`src/rtl/gng_pipe_accum_adder.sv`:
```
// rtl/gng_pipe_accum_adder.sv - two-stage signed pair adder with optional ACC_N-sample accumulation
module gng_pipe_accum_adder #(
    parameter int A_W   = 18,
    parameter int B_W   = 21,
    parameter int ACC_N = 4,
    parameter int OUT_W = 24
) (
    input  logic                      clk,
    input  logic                      rst,
    input  logic                      in_valid,
    input  logic [A_W-1:0]            dataa,
    input  logic [B_W-1:0]            datab,
    input  logic                      mode,
    input  logic                      clear,
    output logic                      out_valid,
    output logic [OUT_W-1:0]          sum,
    output logic [$clog2(ACC_N):0]    acc_cnt
);

    localparam int CNT_W = $clog2(ACC_N) + 1;
    localparam logic [CNT_W-1:0] LAST_CNT = CNT_W'(ACC_N - 1);

    logic [OUT_W-1:0] a_ext;
    logic [OUT_W-1:0] b_ext;

    logic [OUT_W-1:0] s1_q, s1_d;
    logic             s1_v_q, s1_v_d;
    logic             s1_mode_q, s1_mode_d;
    logic [OUT_W-1:0] acc_q, acc_d;
    logic [CNT_W-1:0] cnt_q, cnt_d;
    logic [OUT_W-1:0] sum_q, sum_d;
    logic             out_valid_q, out_valid_d;
    logic [OUT_W-1:0] acc_plus;

    assign a_ext    = {{(OUT_W-A_W){dataa[A_W-1]}}, dataa};
    assign b_ext    = {{(OUT_W-B_W){datab[B_W-1]}}, datab};
    assign acc_plus = acc_q + s1_q;

    always_comb begin
        s1_d        = s1_q;
        s1_v_d      = 1'b0;
        s1_mode_d   = s1_mode_q;
        acc_d       = acc_q;
        cnt_d       = cnt_q;
        sum_d       = sum_q;
        out_valid_d = 1'b0;

        // clear drops both the sample in stage 1 and the one arriving now
        if (in_valid && !clear) begin
            s1_d      = a_ext + b_ext;
            s1_mode_d = mode;
            s1_v_d    = 1'b1;
        end

        if (clear) begin
            acc_d = '0;
            cnt_d = '0;
        end else if (s1_v_q) begin
            if (!s1_mode_q) begin
                sum_d       = s1_q;
                out_valid_d = 1'b1;
                acc_d       = '0;
                cnt_d       = '0;
            end else if (cnt_q == LAST_CNT) begin
                sum_d       = acc_plus;
                out_valid_d = 1'b1;
                acc_d       = '0;
                cnt_d       = '0;
            end else begin
                acc_d = acc_plus;
                cnt_d = cnt_q + 1'b1;
            end
        end
    end

    always_ff @(posedge clk or posedge rst) begin
        if (rst) begin
            s1_q        <= '0;
            s1_v_q      <= 1'b0;
            s1_mode_q   <= 1'b0;
            acc_q       <= '0;
            cnt_q       <= '0;
            sum_q       <= '0;
            out_valid_q <= 1'b0;
        end else begin
            s1_q        <= s1_d;
            s1_v_q      <= s1_v_d;
            s1_mode_q   <= s1_mode_d;
            acc_q       <= acc_d;
            cnt_q       <= cnt_d;
            sum_q       <= sum_d;
            out_valid_q <= out_valid_d;
        end
    end

    assign out_valid = out_valid_q;
    assign sum       = sum_q;
    assign acc_cnt   = cnt_q;

endmodule

```
`config.mk`:
```
export PLATFORM = ihp-sg13g2
export DESIGN_NAME = gng_pipe_accum_adder
export DESIGN_NICKNAME = d
export VERILOG_FILES = /design/src/rtl/gng_pipe_accum_adder.sv
export SDC_FILE = /design/constraint.sdc
export NUM_CORES = 1
export LEC_CHECK = 0
export BUFFER_PORTS_ARGS = -buffer_cell sg13g2_buf_4
export CAP_MARGIN = 25
export CORE_MARGIN = 20
export CORE_UTILIZATION = 33
export DETAILED_ROUTE_END_ITERATION = 10
export GPL_ROUTABILITY_DRIVEN = 0
export MAX_ROUTING_LAYER = Metal4
export SLEW_MARGIN = 5
export SYNTH_ARGS = -nofsm -noshare
export SYNTH_HDL_FRONTEND = slang
export SYNTH_SLANG_ARGS = --single-unit
export TNS_END_PERCENT = 1
```
`constraint.sdc`:
```
create_clock -name clk -period 1.7 [get_ports clk]
set_input_delay 0.255 -clock clk [delete_from_list [all_inputs] [get_ports clk]]
set_output_delay 0.255 -clock clk [all_outputs]
set_load 0.01 [all_outputs]
```
### After elaboration in Yosys (flattened, before gate mapping)

Cells that the tools add are included.

* bits in latches: 0
* ROM bits: 0
* output and inout port bits: 28
* memories kept: 0
* bits in writable memories: 0
* flip-flop bits (word level): 78
* bits of input ports: 44
* word-level logic and storage cells: 32

* bitwise logic cells: 1
* magnitude comparators: 0
* multiplexer cells: 15
* multipliers: 0
* divide/modulo/power cells: 0
* shift-type cells: 0
* eq/ne operators: 2
* reductions and logical operators: 4
* add/sub/neg operators: 3

Operators by type and width (count)
* 24-bit two-way mux: 6
* 24-bit adder: 1
* 18-bit by 21-bit adder with 22-bit output: 1
* 3-bit two-way mux: 4
* 1-bit two-way mux: 5
* 3-bit by 1-bit adder with 3-bit output, second input constant: 1
* 3-bit by 2-bit == test with 1-bit output, second input constant: 1
* 3-bit AND reduction: 1
* 2-bit by 1-bit != test with 1-bit output, second input constant: 1
* 2-bit nonzero test: 1
* 1-bit logical AND: 1
* 1-bit zero test: 1
* 1-bit NOT: 1

### Depth between registers and ports, before layout

Gate-level depths: netlist of the first run.

* depth in word-level cells: 5
* gate-level depth with buffers: 14
* gate-level depth less buffers: 11

### Worst setup path before layout of the first run

OpenSTA, ideal clock, no wires.

* path kind: input -> register
* start: input datab[7]
* end: register s1_q[18]
* cell stages on the path: 12
* arrival time: 1717 ps
* slack: -146 ps
* library setup time: 128 ps
* required time: 1572 ps
* cell sequence: buf_2 > a22oi_1 > nand3_1 > nor4_1 > or3_1 > a21o_1 > a21o_1 > a221oi_1 > nor4_2 > mux2_1 > xor2_1 > o21ai_1

* longest elaborated chain between the ends: 1

Ends and longest elaborated chain
* start: declaration: RTL line 12 `input logic [B_W-1:0] datab,`
* 18-bit by 21-bit adder with 22-bit output: RTL line 50 `s1_d = a_ext + b_ext;`
* end signal: assignment: RTL line 78 `s1_q <= '0;`
* end signal: assignment: RTL line 86 `s1_q <= s1_d;`
* end: declaration: RTL line 26 `logic [OUT_W-1:0] s1_q, s1_d;`

Every way passes these cells.
A chain may end at the register's enable or synchronous reset.

### Worst setup path in the final report of the first run

* start: register acc_q[12]
* end: register acc_q[22]

* longest elaborated chain between the ends: 5

Ends and longest elaborated chain
* start: declaration: RTL line 29 `logic [OUT_W-1:0] acc_q, acc_d;`
* start signal: assignment: RTL line 81 `acc_q <= '0;`
* start signal: assignment: RTL line 89 `acc_q <= acc_d;`
* 24-bit adder: RTL line 37 `assign acc_plus = acc_q + s1_q;`
* 24-bit two-way mux: RTL line 64 `end else if (cnt_q == LAST_CNT) begin`
* 24-bit two-way mux: RTL line 59 `if (!s1_mode_q) begin`
* 24-bit two-way mux: RTL line 58 `end else if (s1_v_q) begin`
* 24-bit two-way mux: RTL line 55 `if (clear) begin`

Every way passes these cells. The select of a mux whose other input is x is not followed.

==> results of run 1 <==
[area by class of cell]
type,instances,area share (%)
timing repair buffer,285,19.93
multi-input combinational,590,44.82
sequential,76,27.66
clock buffer,17,5.529
clock inverter,4,0.1606
inverter,46,1.901
[worst max-delay path: stages, from the launching register on]
cell and delay [ps]:
dfrbpq_2 190, a21o_1 110, a221oi_1 190, o21ai_1 90
a21o_2 160, buf_2 90, nor4_2 200, buf_2 150
nor4_2 40, nand2b_1 100, nor4_2 220, buf_2 140
a21oi_2 50, o21ai_1 90
[cells in the final DEF (no fill, tap or decap), drive strengths merged, types with 14 or more instances in the layout]
cell / n
buf: 302
nor3: 21
or2: 14
a22oi: 14
a21o: 24
a21oi: 46
nand2: 111
xor2: 21
o21ai: 98
dfrbpq: 76
nor2: 52
inv: 50
nand3: 25
xnor2: 61
[per-stage QoR]
stage	hold WS (ps)	setup WS [ps]	total power, uW	instances	TNS (ps)
5_1_grt	140.8	-368.0	6692	1018	-5597
3_3_place_gp	275.9	-214.5	4336	984	-2885
3_5_place_dp	280.8	-256.0	4359	985	-4368
4_1_cts	141.3	-180.9	6413	1013	-2004
2_1_floorplan	287.2	-131.8	3749	771	-7426
6_report	155.4	-237.9	6383	1018	-1682
[path summary, 6_finish.rpt]
kind | from | cells after the start | end | slack (ps)
worst max-delay path | acc_q[12] | 13 | acc_q[22] | -240
worst min-delay path | mode | 2 | s1_mode_q | 160
worst max register to register | acc_q[12] | 13 | acc_q[22] | -240
worst min register to register | sum[12] | 2 | sum[12] | 280
max in group asynchronous | rst | 4 | acc_q[10] | 950
min in group asynchronous | rst | 3 | sum[5] | 350
[metal layers]
| metal | up-vias | GRT usage (%) |
|---|---|---|
| Metal1 | 3155 | - |
| Metal2 | 2544 | 14.06 |
| Metal4 | 0 | 0 |
| Metal3 | 66 | 11.67 |
| Metal5 | - | - |
[sequential cells by signal, indices dropped and copies added, names as in the netlist]
register   flops
s1_mode_q      1
sum           24
acc_q         24
s1_v_q         1
s1_q          22
out_valid      1
acc_cnt        3
[report_power, final]
group / switching, uW / internal, uW
Clock: 611 / 1410
Combinational: 699 / 666
Sequential: 153 / 2840
Total: 1460 / 4920
[kinds of logic after synthesis]
group | synth area share [%]
buffers and inverters | 8.378
AO/OA/AOI/OAI | 17.88
AND/OR/NAND/NOR | 26.39
flip-flops | 35.23
multiplexers | 0.8584
XOR/XNOR | 11.26
[what timing repair did]
action / in CTS / in global routing
cloned: 0 / 0
gates resized for setup: 9 / 33
endpoints found under the setup margin: 28 / 34
pin swaps: 17 / 38
setup buffers: 7 / 5
==> reports/qor.csv, run 1 <==
stage,metric,value,unit
clock_network,clock buffer depth,2,
clock_network,TritonCTS clock tree,built,
floorplan,Starting Density,34.04,%
route,Metal3 wire len,11490,um
sta,clk_skew,2.452,ps
layout,# nets final,1060,
synth,ys flop type,dfrbpq_1,
sta,final setup vio count,16,
synth,post-synthesis cell area,10570,um^2
synth,syn nets,815,
critical_path,Worst EP required,1870,ps
route,post-DR wirelength/cell,22.14,um
sta,Final Hold Viols,0,
grt,total track usage,8.851,%
layout,Finished Core Util,43.65,%
sta,Slew headroom,88.95,%
critical_path,Worst setup EP type,flop,
clock_network,CTS sink count,76,
grt,largest net degree at the start of global routing,17,
floorplan,Die ar.,47940,um^2
route,drt drc,0,
synth,Synth top cells by count,"110 x nand2_1, 98 x o21ai_1, 76 x dfrbpq_1, 61 x xnor2_1, 51 x nor2_1",
sta,RSZ-0062 raised after global routing,yes,
sta,Period minus WS final,1938,ps
critical_path,crit start category,flop,
route,Routed WL,22540,um
synth,syn_area_per_cell,13.71,um^2
layout,Filler cells,1981,
min_path,Worst Hold Class,in2reg,
route,post-route ant nets,0,
synth,Cells after Synth,771,
clock_network,Clock transition at path regs,30,ps
floorplan,Die Height,219.0,um
floorplan,cell row count,46,
critical_path,crit path DAT,2110,ps
floorplan,core area,31050,um^2
floorplan,Die Wd,219.0,um
clock_network,root buf cell,buf_8,
power,Power Dens Cells,470.9,nW/um^2
synth,Syn. warnings,1,
synth,#FFs+latches synth,76,
layout,Area Growth Syn to Fin,28.24,%
route,Iteration-0 DRC Markers,245,
route,Metal4 routed WL,395,um
sta,actual slew at the worst max-slew pin,277.0,ps
grt,first-pass GRT wire length,36080,um
route,Vias,5765,
sta,Tcrit/Tclk final,114.0,%
route,via-per-instance ratio,5.663,
layout,area occupied by multi-input gates,6075,um^2
run,Max-Cap Viols,0,
sta,worst setup margin,-237.9,ps
grt,vias in the first global route,6007,
synth,"top cells by area, synth","dfrbpq_1 35%, o21ai_1 8.4%, xnor2_1 8.4%",
sta,max frequency,516.0,MHz
place,DP Area,12530,um^2
layout,ratio of cells with drive above 1 in the final layout,16.11,%
layout,post-route cell area,13550,um^2
synth,post-synthesis sequential area ratio,35.23,%
floorplan,Ports,72,
route,wl on Metal2,10650,um
synth,post-synthesis cell type count,36,
status,status,"complete, but fails checks",
power,P_leak,1.163,uW
synth,Yosys top cell by area,dfrbpq_1,
route,highest metal used,Metal4,
synth,most frequent cell after synthesis,nand2_1,
critical_path,CP max FO,4,
clock_network,Inserted Clock Buffers,17,
sta,max-fanout violation count,1,
place,port bufs,71,
clock_network,Hold Buf Count CTS,0,
layout,ANT cells,0,
status,failing checks,"max-fanout violations, negative setup slack",
place,HPWL after detailed placement,18100,um
clock_network,H-tree level count,4,
critical_path,Crit Path Category,reg2reg,
clock_network,"Clk Latency, worst-skew pair",300,ps
grt,antenna violations before repair,0,
power,peak supply drop,13270,uV
layout,Reg area,3749,um^2
synth,Synth top area share,35.23,%
grt,GRT overflow,0,
floorplan,# Taps,0,
sta,max-slew violation count,0,
route,First-pass DRT Iterations,4,
Power figures use the tool's default switching activity.
==> run 2, diff against run 1 <==
Settings changed: BUFFER_PORTS_ARGS -buffer_cell sg13g2_buf_4 to -buffer_cell sg13g2_buf_2, MAX_ROUTING_LAYER Metal4 to not set, PLACE_DENSITY set to 0.63.
==> run 2 against run 1 <==
Against the previous run:
- the flow still finishes with violations (max-fanout violations, negative setup slack)
- non-clock buffer count fell by 9
- sequential power about the same
- final cell count shrank 0.88%
- via count is 0.76% higher
- register-to-register slack better by 50 ps
- global-route usage is 2.6 points lower
==> reports/qor.csv, run 2 (synthesis results as in run 1) <==
stage,metric,value,unit
critical_path,Worst setup EP type,flop,
sta,clk_skew,15.54,ps
route,drt drc,0,
grt,largest net degree at the start of global routing,17,
sta,max-slew violation count,0,
sta,RSZ-0062 raised after global routing,yes,
critical_path,CP max FO,5,
sta,final setup vio count,14,
critical_path,Crit Path Category,reg2reg,
critical_path,flop2flop setup slack,-190,ps
clock_network,CTS sink count,76,
grt,first-pass GRT wire length,35130,um
clock_network,Inserted Clock Buffers,17,
route,Vias,5809,
power,Int Power,4809,uW
status,failing checks,"max-fanout violations, negative setup slack",
clock_network,root buf cell,buf_8,
power,P_leak,1.193,uW
floorplan,Ports,72,
sta,Tcrit/Tclk final,111.2,%
clock_network,clock buffer depth,2,
route,Iteration-0 DRC Markers,196,
power,Net Sw Power,1457,uW
layout,ANT cells,0,
floorplan,Starting Density,34.04,%
route,Routed WL,22110,um
layout,most frequent cells in the layout,"181 x buf_1, 105 x nand2_1, 98 x o21ai_1, 93 x buf_2, 66 x dfrbpq_1",
power,Clk network pwr share,32.6,%
route,post-DR wirelength/cell,21.91,um
grt,vias in the first global route,5959,
sta,worst setup margin,-191.2,ps
route,via-per-instance ratio,5.757,
layout,ratio of cells with drive above 1 in the final layout,15.36,%
critical_path,crit path DAT,2080,ps
grt,GRT overflow,0,
layout,Area Growth Syn to Fin,23.16,%
clock_network,Clock transition at path regs,30,ps
power,Final Total Pwr,6267,uW
critical_path,Worst EP required,1890,ps
floorplan,# Taps,0,
clock_network,Hold Buf Count CTS,0,
clock_network,"Clk Latency, worst-skew pair",310,ps
power,Sw Share,23.24,%
place,port bufs,71,
grt,total track usage,6.271,%
critical_path,crit start category,flop,
route,post-route ant nets,0,
sta,Final Hold Viols,0,
route,First-pass DRT Iterations,4,
floorplan,Die Wd,219.0,um
floorplan,cell row count,46,
layout,"commonest non-fill, non-tap cell in the layout",buf_1,
clock_network,H-tree level count,4,
place,DP Worst Slack,-255.4,ps
power,Power Dens Cells,481.5,nW/um^2
layout,# nets final,1051,
run,Max-Cap Viols,0,
status,status,"complete, but fails checks",
sta,Slew headroom,90.06,%
power,Comb pwr share,19.8,%
floorplan,core area,31050,um^2
grt,antenna violations before repair,0,
floorplan,Die ar.,47940,um^2
sta,Period minus WS final,1891,ps
min_path,Worst Hold Class,in2reg,
sta,max frequency,528.8,MHz
power,Reg power frac,47.6,%
sta,max-fanout violation count,1,
sta,actual slew at the worst max-slew pin,249.3,ps
floorplan,Die Height,219.0,um
place,HPWL after detailed placement,17740,um
power,peak supply drop,22830,uV
clock_network,TritonCTS clock tree,built,
run 2: cell types whose count changed in the layout (fill, tap and decap cells not counted), sizes merged:
cell | previous run | this run
buf | 302 | 293
run 2: final timing paths:
check | from | to | cells past startpoint
setup / recovery | s1_q[11] | acc_q[23] | 15
hold / removal | clear | acc_cnt[0] | 2
setup reg to reg | s1_q[11] | acc_q[23] | 15
hold reg to reg | sum[9] | sum[9] | 2
max in group asynchronous | rst | sum[8] | 4
min in group asynchronous | rst | acc_q[9] | 2
run 2: repair_timing:
item	in CTS	in global routing
setup buffers	9	4
resized for setup	18	15
endpoints found under the hold margin	0	0
gates cloned	0	0
pin swaps	19	24
endpoints found under the setup margin	25	32
run 2: area by class of cell:
type	count	area, um^2
sequential	76	3741
inverter	46	257.6
clock inverter	4	21.77
multi-input combinational	590	6051
timing repair buffer	276	2195
clock buffer	17	749.3
fill	1983	18030
run 2: layer usage:
metal | part of all wire [%] | wire, um | vias to the layer above | global-route usage, %
Metal1 | - | - | 3145 | -
Metal2 | 46 | 10220 | 2570 | 13.57
Metal3 | 52 | 11420 | 94 | 11.66
Metal4 | 2.1 | 461 | 0 | 0
Metal5 | 0 | 0 | - | 0
run 2: worst max-delay path: stages, from the launching register on:
cell      delay [ps]
dfrbpq_2         190
buf_2             80
and3_1           100
a221oi_1         140
buf_1            120
nor3_1            40
a21o_1           130
buf_4             90
nand3_1           40
and2_2           120
nand3_1          110
buf_1            110
a21o_1           110
a22oi_1          160
a21o_1           150
a21o_1           100
run 2: through the flow:
step,hold WS (ps),util [%],instances,cell area [um^2],setup TNS [ps]
after CTS,99.63,41.66,1005,12930,-1726
after detailed placement,275.3,38.72,975,12020,-3979
after floorplan,287.2,-,771,10570,-7426
after global placement,272.9,38.72,975,12020,-2852
final,111.8,41.92,1009,13020,-1778
after global routing,113.9,41.92,1009,13020,-4665
run 2: power groups by stage:
stage                     Clock [uW]  Sequential, uW  Combinational, uW
after floorplan                    0            2980                770
after global placement             0            3000               1220
after detailed placement           0            3000               1240
after CTS                       2070            2980               1260
after global routing            2150            3020               1410
final                           2040            2980               1240
==> run 3, diff against run 2 <==
Settings changed: ABC_AREA set to 1, CORE_MARGIN 20 to not set, PLACE_DENSITY 0.63 to 0.64.
==> run 3 against run 2 <==
Against the previous run:
- the flow still finishes with violations (max-fanout violations, negative setup slack)
- fmax fell by 6.8%
- worst setup slack got worse by 140 ps
- final cell count down 13%
- hold slack better by 27 ps
- critical path depth increased by 13
- register-to-register slack worse by 140 ps
- synthesized cell count fell by 12%
- combinational power is 32% higher
- clock skew increased by 13 ps
- first-iteration DRC count down 36%
- non-clock buffer count down 75
- sequential cell count did not move
- critical endpoint is now sum[23]
==> reports/qor.csv, run 3 <==
stage,metric,value,unit
route,Vias,4549,
critical_path,CP startpoint,acc_q[0],
clock_network,TritonCTS clock tree,built,
synth,"top cells by area, synth","dfrbpq_1 42%, nand2_1 10%, o21ai_1 7.7%",
sta,actual slew at the worst max-slew pin,317.5,ps
sta,RSZ-0062 raised after global routing,yes,
status,failing checks,"max-fanout violations, negative setup slack",
layout,Finished Core Util,41.98,%
layout,ratio of cells with drive above 1 in the final layout,17.35,%
clock_network,Hold Buf Count CTS,0,
route,drt drc,0,
synth,most frequent cell after synthesis,nand2_1,
clock_network,root buf cell,buf_8,
route,highest metal used,Metal4,
route,Metal4 routed WL,206,um
floorplan,core area,26600,um^2
synth,Yosys top cell by area,dfrbpq_1,
sta,Final Hold Viols,0,
floorplan,Die ar.,39650,um^2
sta,Period minus WS final,2029,ps
clock_network,Clock transition at path regs,30,ps
critical_path,Worst setup EP type,flop,
layout,ANT cells,0,
critical_path,Worst EP required,1880,ps
grt,GRT overflow,0,
sta,max frequency,492.9,MHz
sta,clk_skew,29.02,ps
critical_path,CP max FO,2,
place,port bufs,71,
sta,max-slew violation count,0,
sta,final setup vio count,25,
critical_path,worst r2r src,acc_q[0],
route,via-per-instance ratio,5.158,
route,wl on Metal2,8737,um
critical_path,Buf/Inv on CP,0,
clock_network,"Clk Latency, worst-skew pair",310,ps
layout,# nets final,924,
layout,Area Growth Syn to Fin,25.63,%
sta,Tcrit/Tclk final,119.3,%
synth,syn_area_per_cell,13.09,um^2
clock_network,Inserted Clock Buffers,17,
sta,worst setup margin,-328.7,ps
grt,antenna violations before repair,0,
floorplan,Die Height,199.1,um
clock_network,CTS sink count,76,
route,Iteration-0 DRC Markers,125,
floorplan,cell row count,43,
layout,most frequent cells in the layout,"124 x nand2_1, 124 x buf_1, 105 x inv_1, 75 x o21ai_1, 75 x buf_2",
clock_network,clock buffer depth,2,
grt,first-pass GRT wire length,27800,um
synth,#FFs+latches synth,76,
place,DP Area,10230,um^2
power,Final Total Pwr,6851,uW
critical_path,crit start category,flop,
critical_path,Crit Path Category,reg2reg,
critical_path,"delay-heaviest family, CP",simple AND/OR/NAND/NOR gates,
critical_path,crit path DAT,2210,ps
critical_path,Crit path largest cell delay,180,ps
clock_network,H-tree level count,4,
floorplan,Die Wd,199.1,um
power,P_leak,1.021,uW
synth,post-synthesis cell area,8891,um^2
place,HPWL after detailed placement,13490,um
floorplan,Ports,72,
route,post-DR wirelength/cell,19.10,um
critical_path,crit-path most repeated cell,nand2_2,
min_path,HP Start,mode,
critical_path,"Slowest-stage cell, CP",dfrbpq_2,
sta,max-fanout violation count,1,
grt,largest net degree at the start of global routing,17,
sta,Fin Hold WS,138.8,ps
power,Power Dens Cells,613.3,nW/um^2
sta,Slew headroom,87.34,%
grt,total track usage,5.968,%
grt,vias in the first global route,4862,
floorplan,Starting Density,33.42,%
route,Routed WL,16840,um
min_path,Worst Hold Class,in2reg,
layout,Filler cells,1715,
status,status,"complete, but fails checks",
power,peak supply drop,8567,uV
synth,ys flop type,dfrbpq_1,
route,post-route ant nets,0,
route,First-pass DRT Iterations,4,
synth,syn nets,723,
synth,Syn. warnings,1,
route,Metal3 wire len,7900,um
run,Max-Cap Viols,0,
layout,post-route cell area,11170,um^2
synth,post-synthesis cell type count,25,
synth,Synth top area share,41.88,%
sta,TNS Setup,-4079,ps
synth,Cells after Synth,679,
floorplan,# Taps,0,
synth,post-synthesis sequential area ratio,41.88,%
synth,Synth top cells by count,"126 x nand2_1, 102 x inv_1, 76 x dfrbpq_1, 75 x o21ai_1, 74 x nor2_1",
==> run 3: cell type report <==
type                    instances  area, um^2  area share (%)
clock inverters                 4       21.77          0.1949
clock buffers                  17       749.3           6.709
inverters                     104       578.8           5.182
repair buffers                201        1671           14.96
flip-flops and latches         76        3730           33.40
multi-input cells             480        4418           39.56
==> run 3: logic make-up (layout without fill, tap and decap cells) <==
group / after synthesis / after routing / synth area share, %
compound gates: 143 / 143 / 14.90
xor+xnor: 50 / 50 / 8.164
buf+inv: 123 / 326 / 8.674
flops: 76 / 76 / 41.88
simple gates: 287 / 287 / 26.39
==> run 3: what timing repair did <==
action,in CTS,in global routing
setup buffers,7,1
pin swaps,4,4
endpoints found under the setup margin,26,37
gates cloned,0,0
endpoints found under the hold margin,0,0
resized for setup,6,10
==> run 3: power by group <==
part / switching (uW) / internal [uW] / total, uW
sequential: 176 / 3020 / 3200
clock: 598 / 1420 / 2010
combinational: 911 / 724 / 1640
total: 1690 / 5160 / 6850
==> run 3: metrics by stage <==
stage               cells  setup WS, ps
detailed placement    853        -467.2
CTS                   881        -339.1
finish                882        -328.7
floorplan             679        -191.6
global route          882        -531.9
global placement      853        -425.0
==> run 3: metal layers <==
metal   global-route usage, %  vias up
Metal3                  10.33       43
Metal2                  13.85     1923
Metal4                      0        0
Metal1                      -     2583
Metal5                      0        -
==> run 3: tightest hold or removal path, delay by kind of cell <==
| family | cells | cell delay, ps |
|---|---|---|
| AO/OA/AOI/OAI | 1 | 30 |
| buffers and inverters | 1 | 60 |
| AND/OR/NAND/NOR | 1 | 60 |
==> run 3: final timing paths <==
check                        endpoint  slack [ps]  depth (start not counted)
max                           sum[23]        -330                         28
min                         s1_mode_q         140                          3
max reg2reg                   sum[23]        -330                         28
min reg2reg                acc_cnt[2]         280                          2
max in group asynchronous      sum[6]         930                          4
min in group asynchronous      sum[2]         290                          2
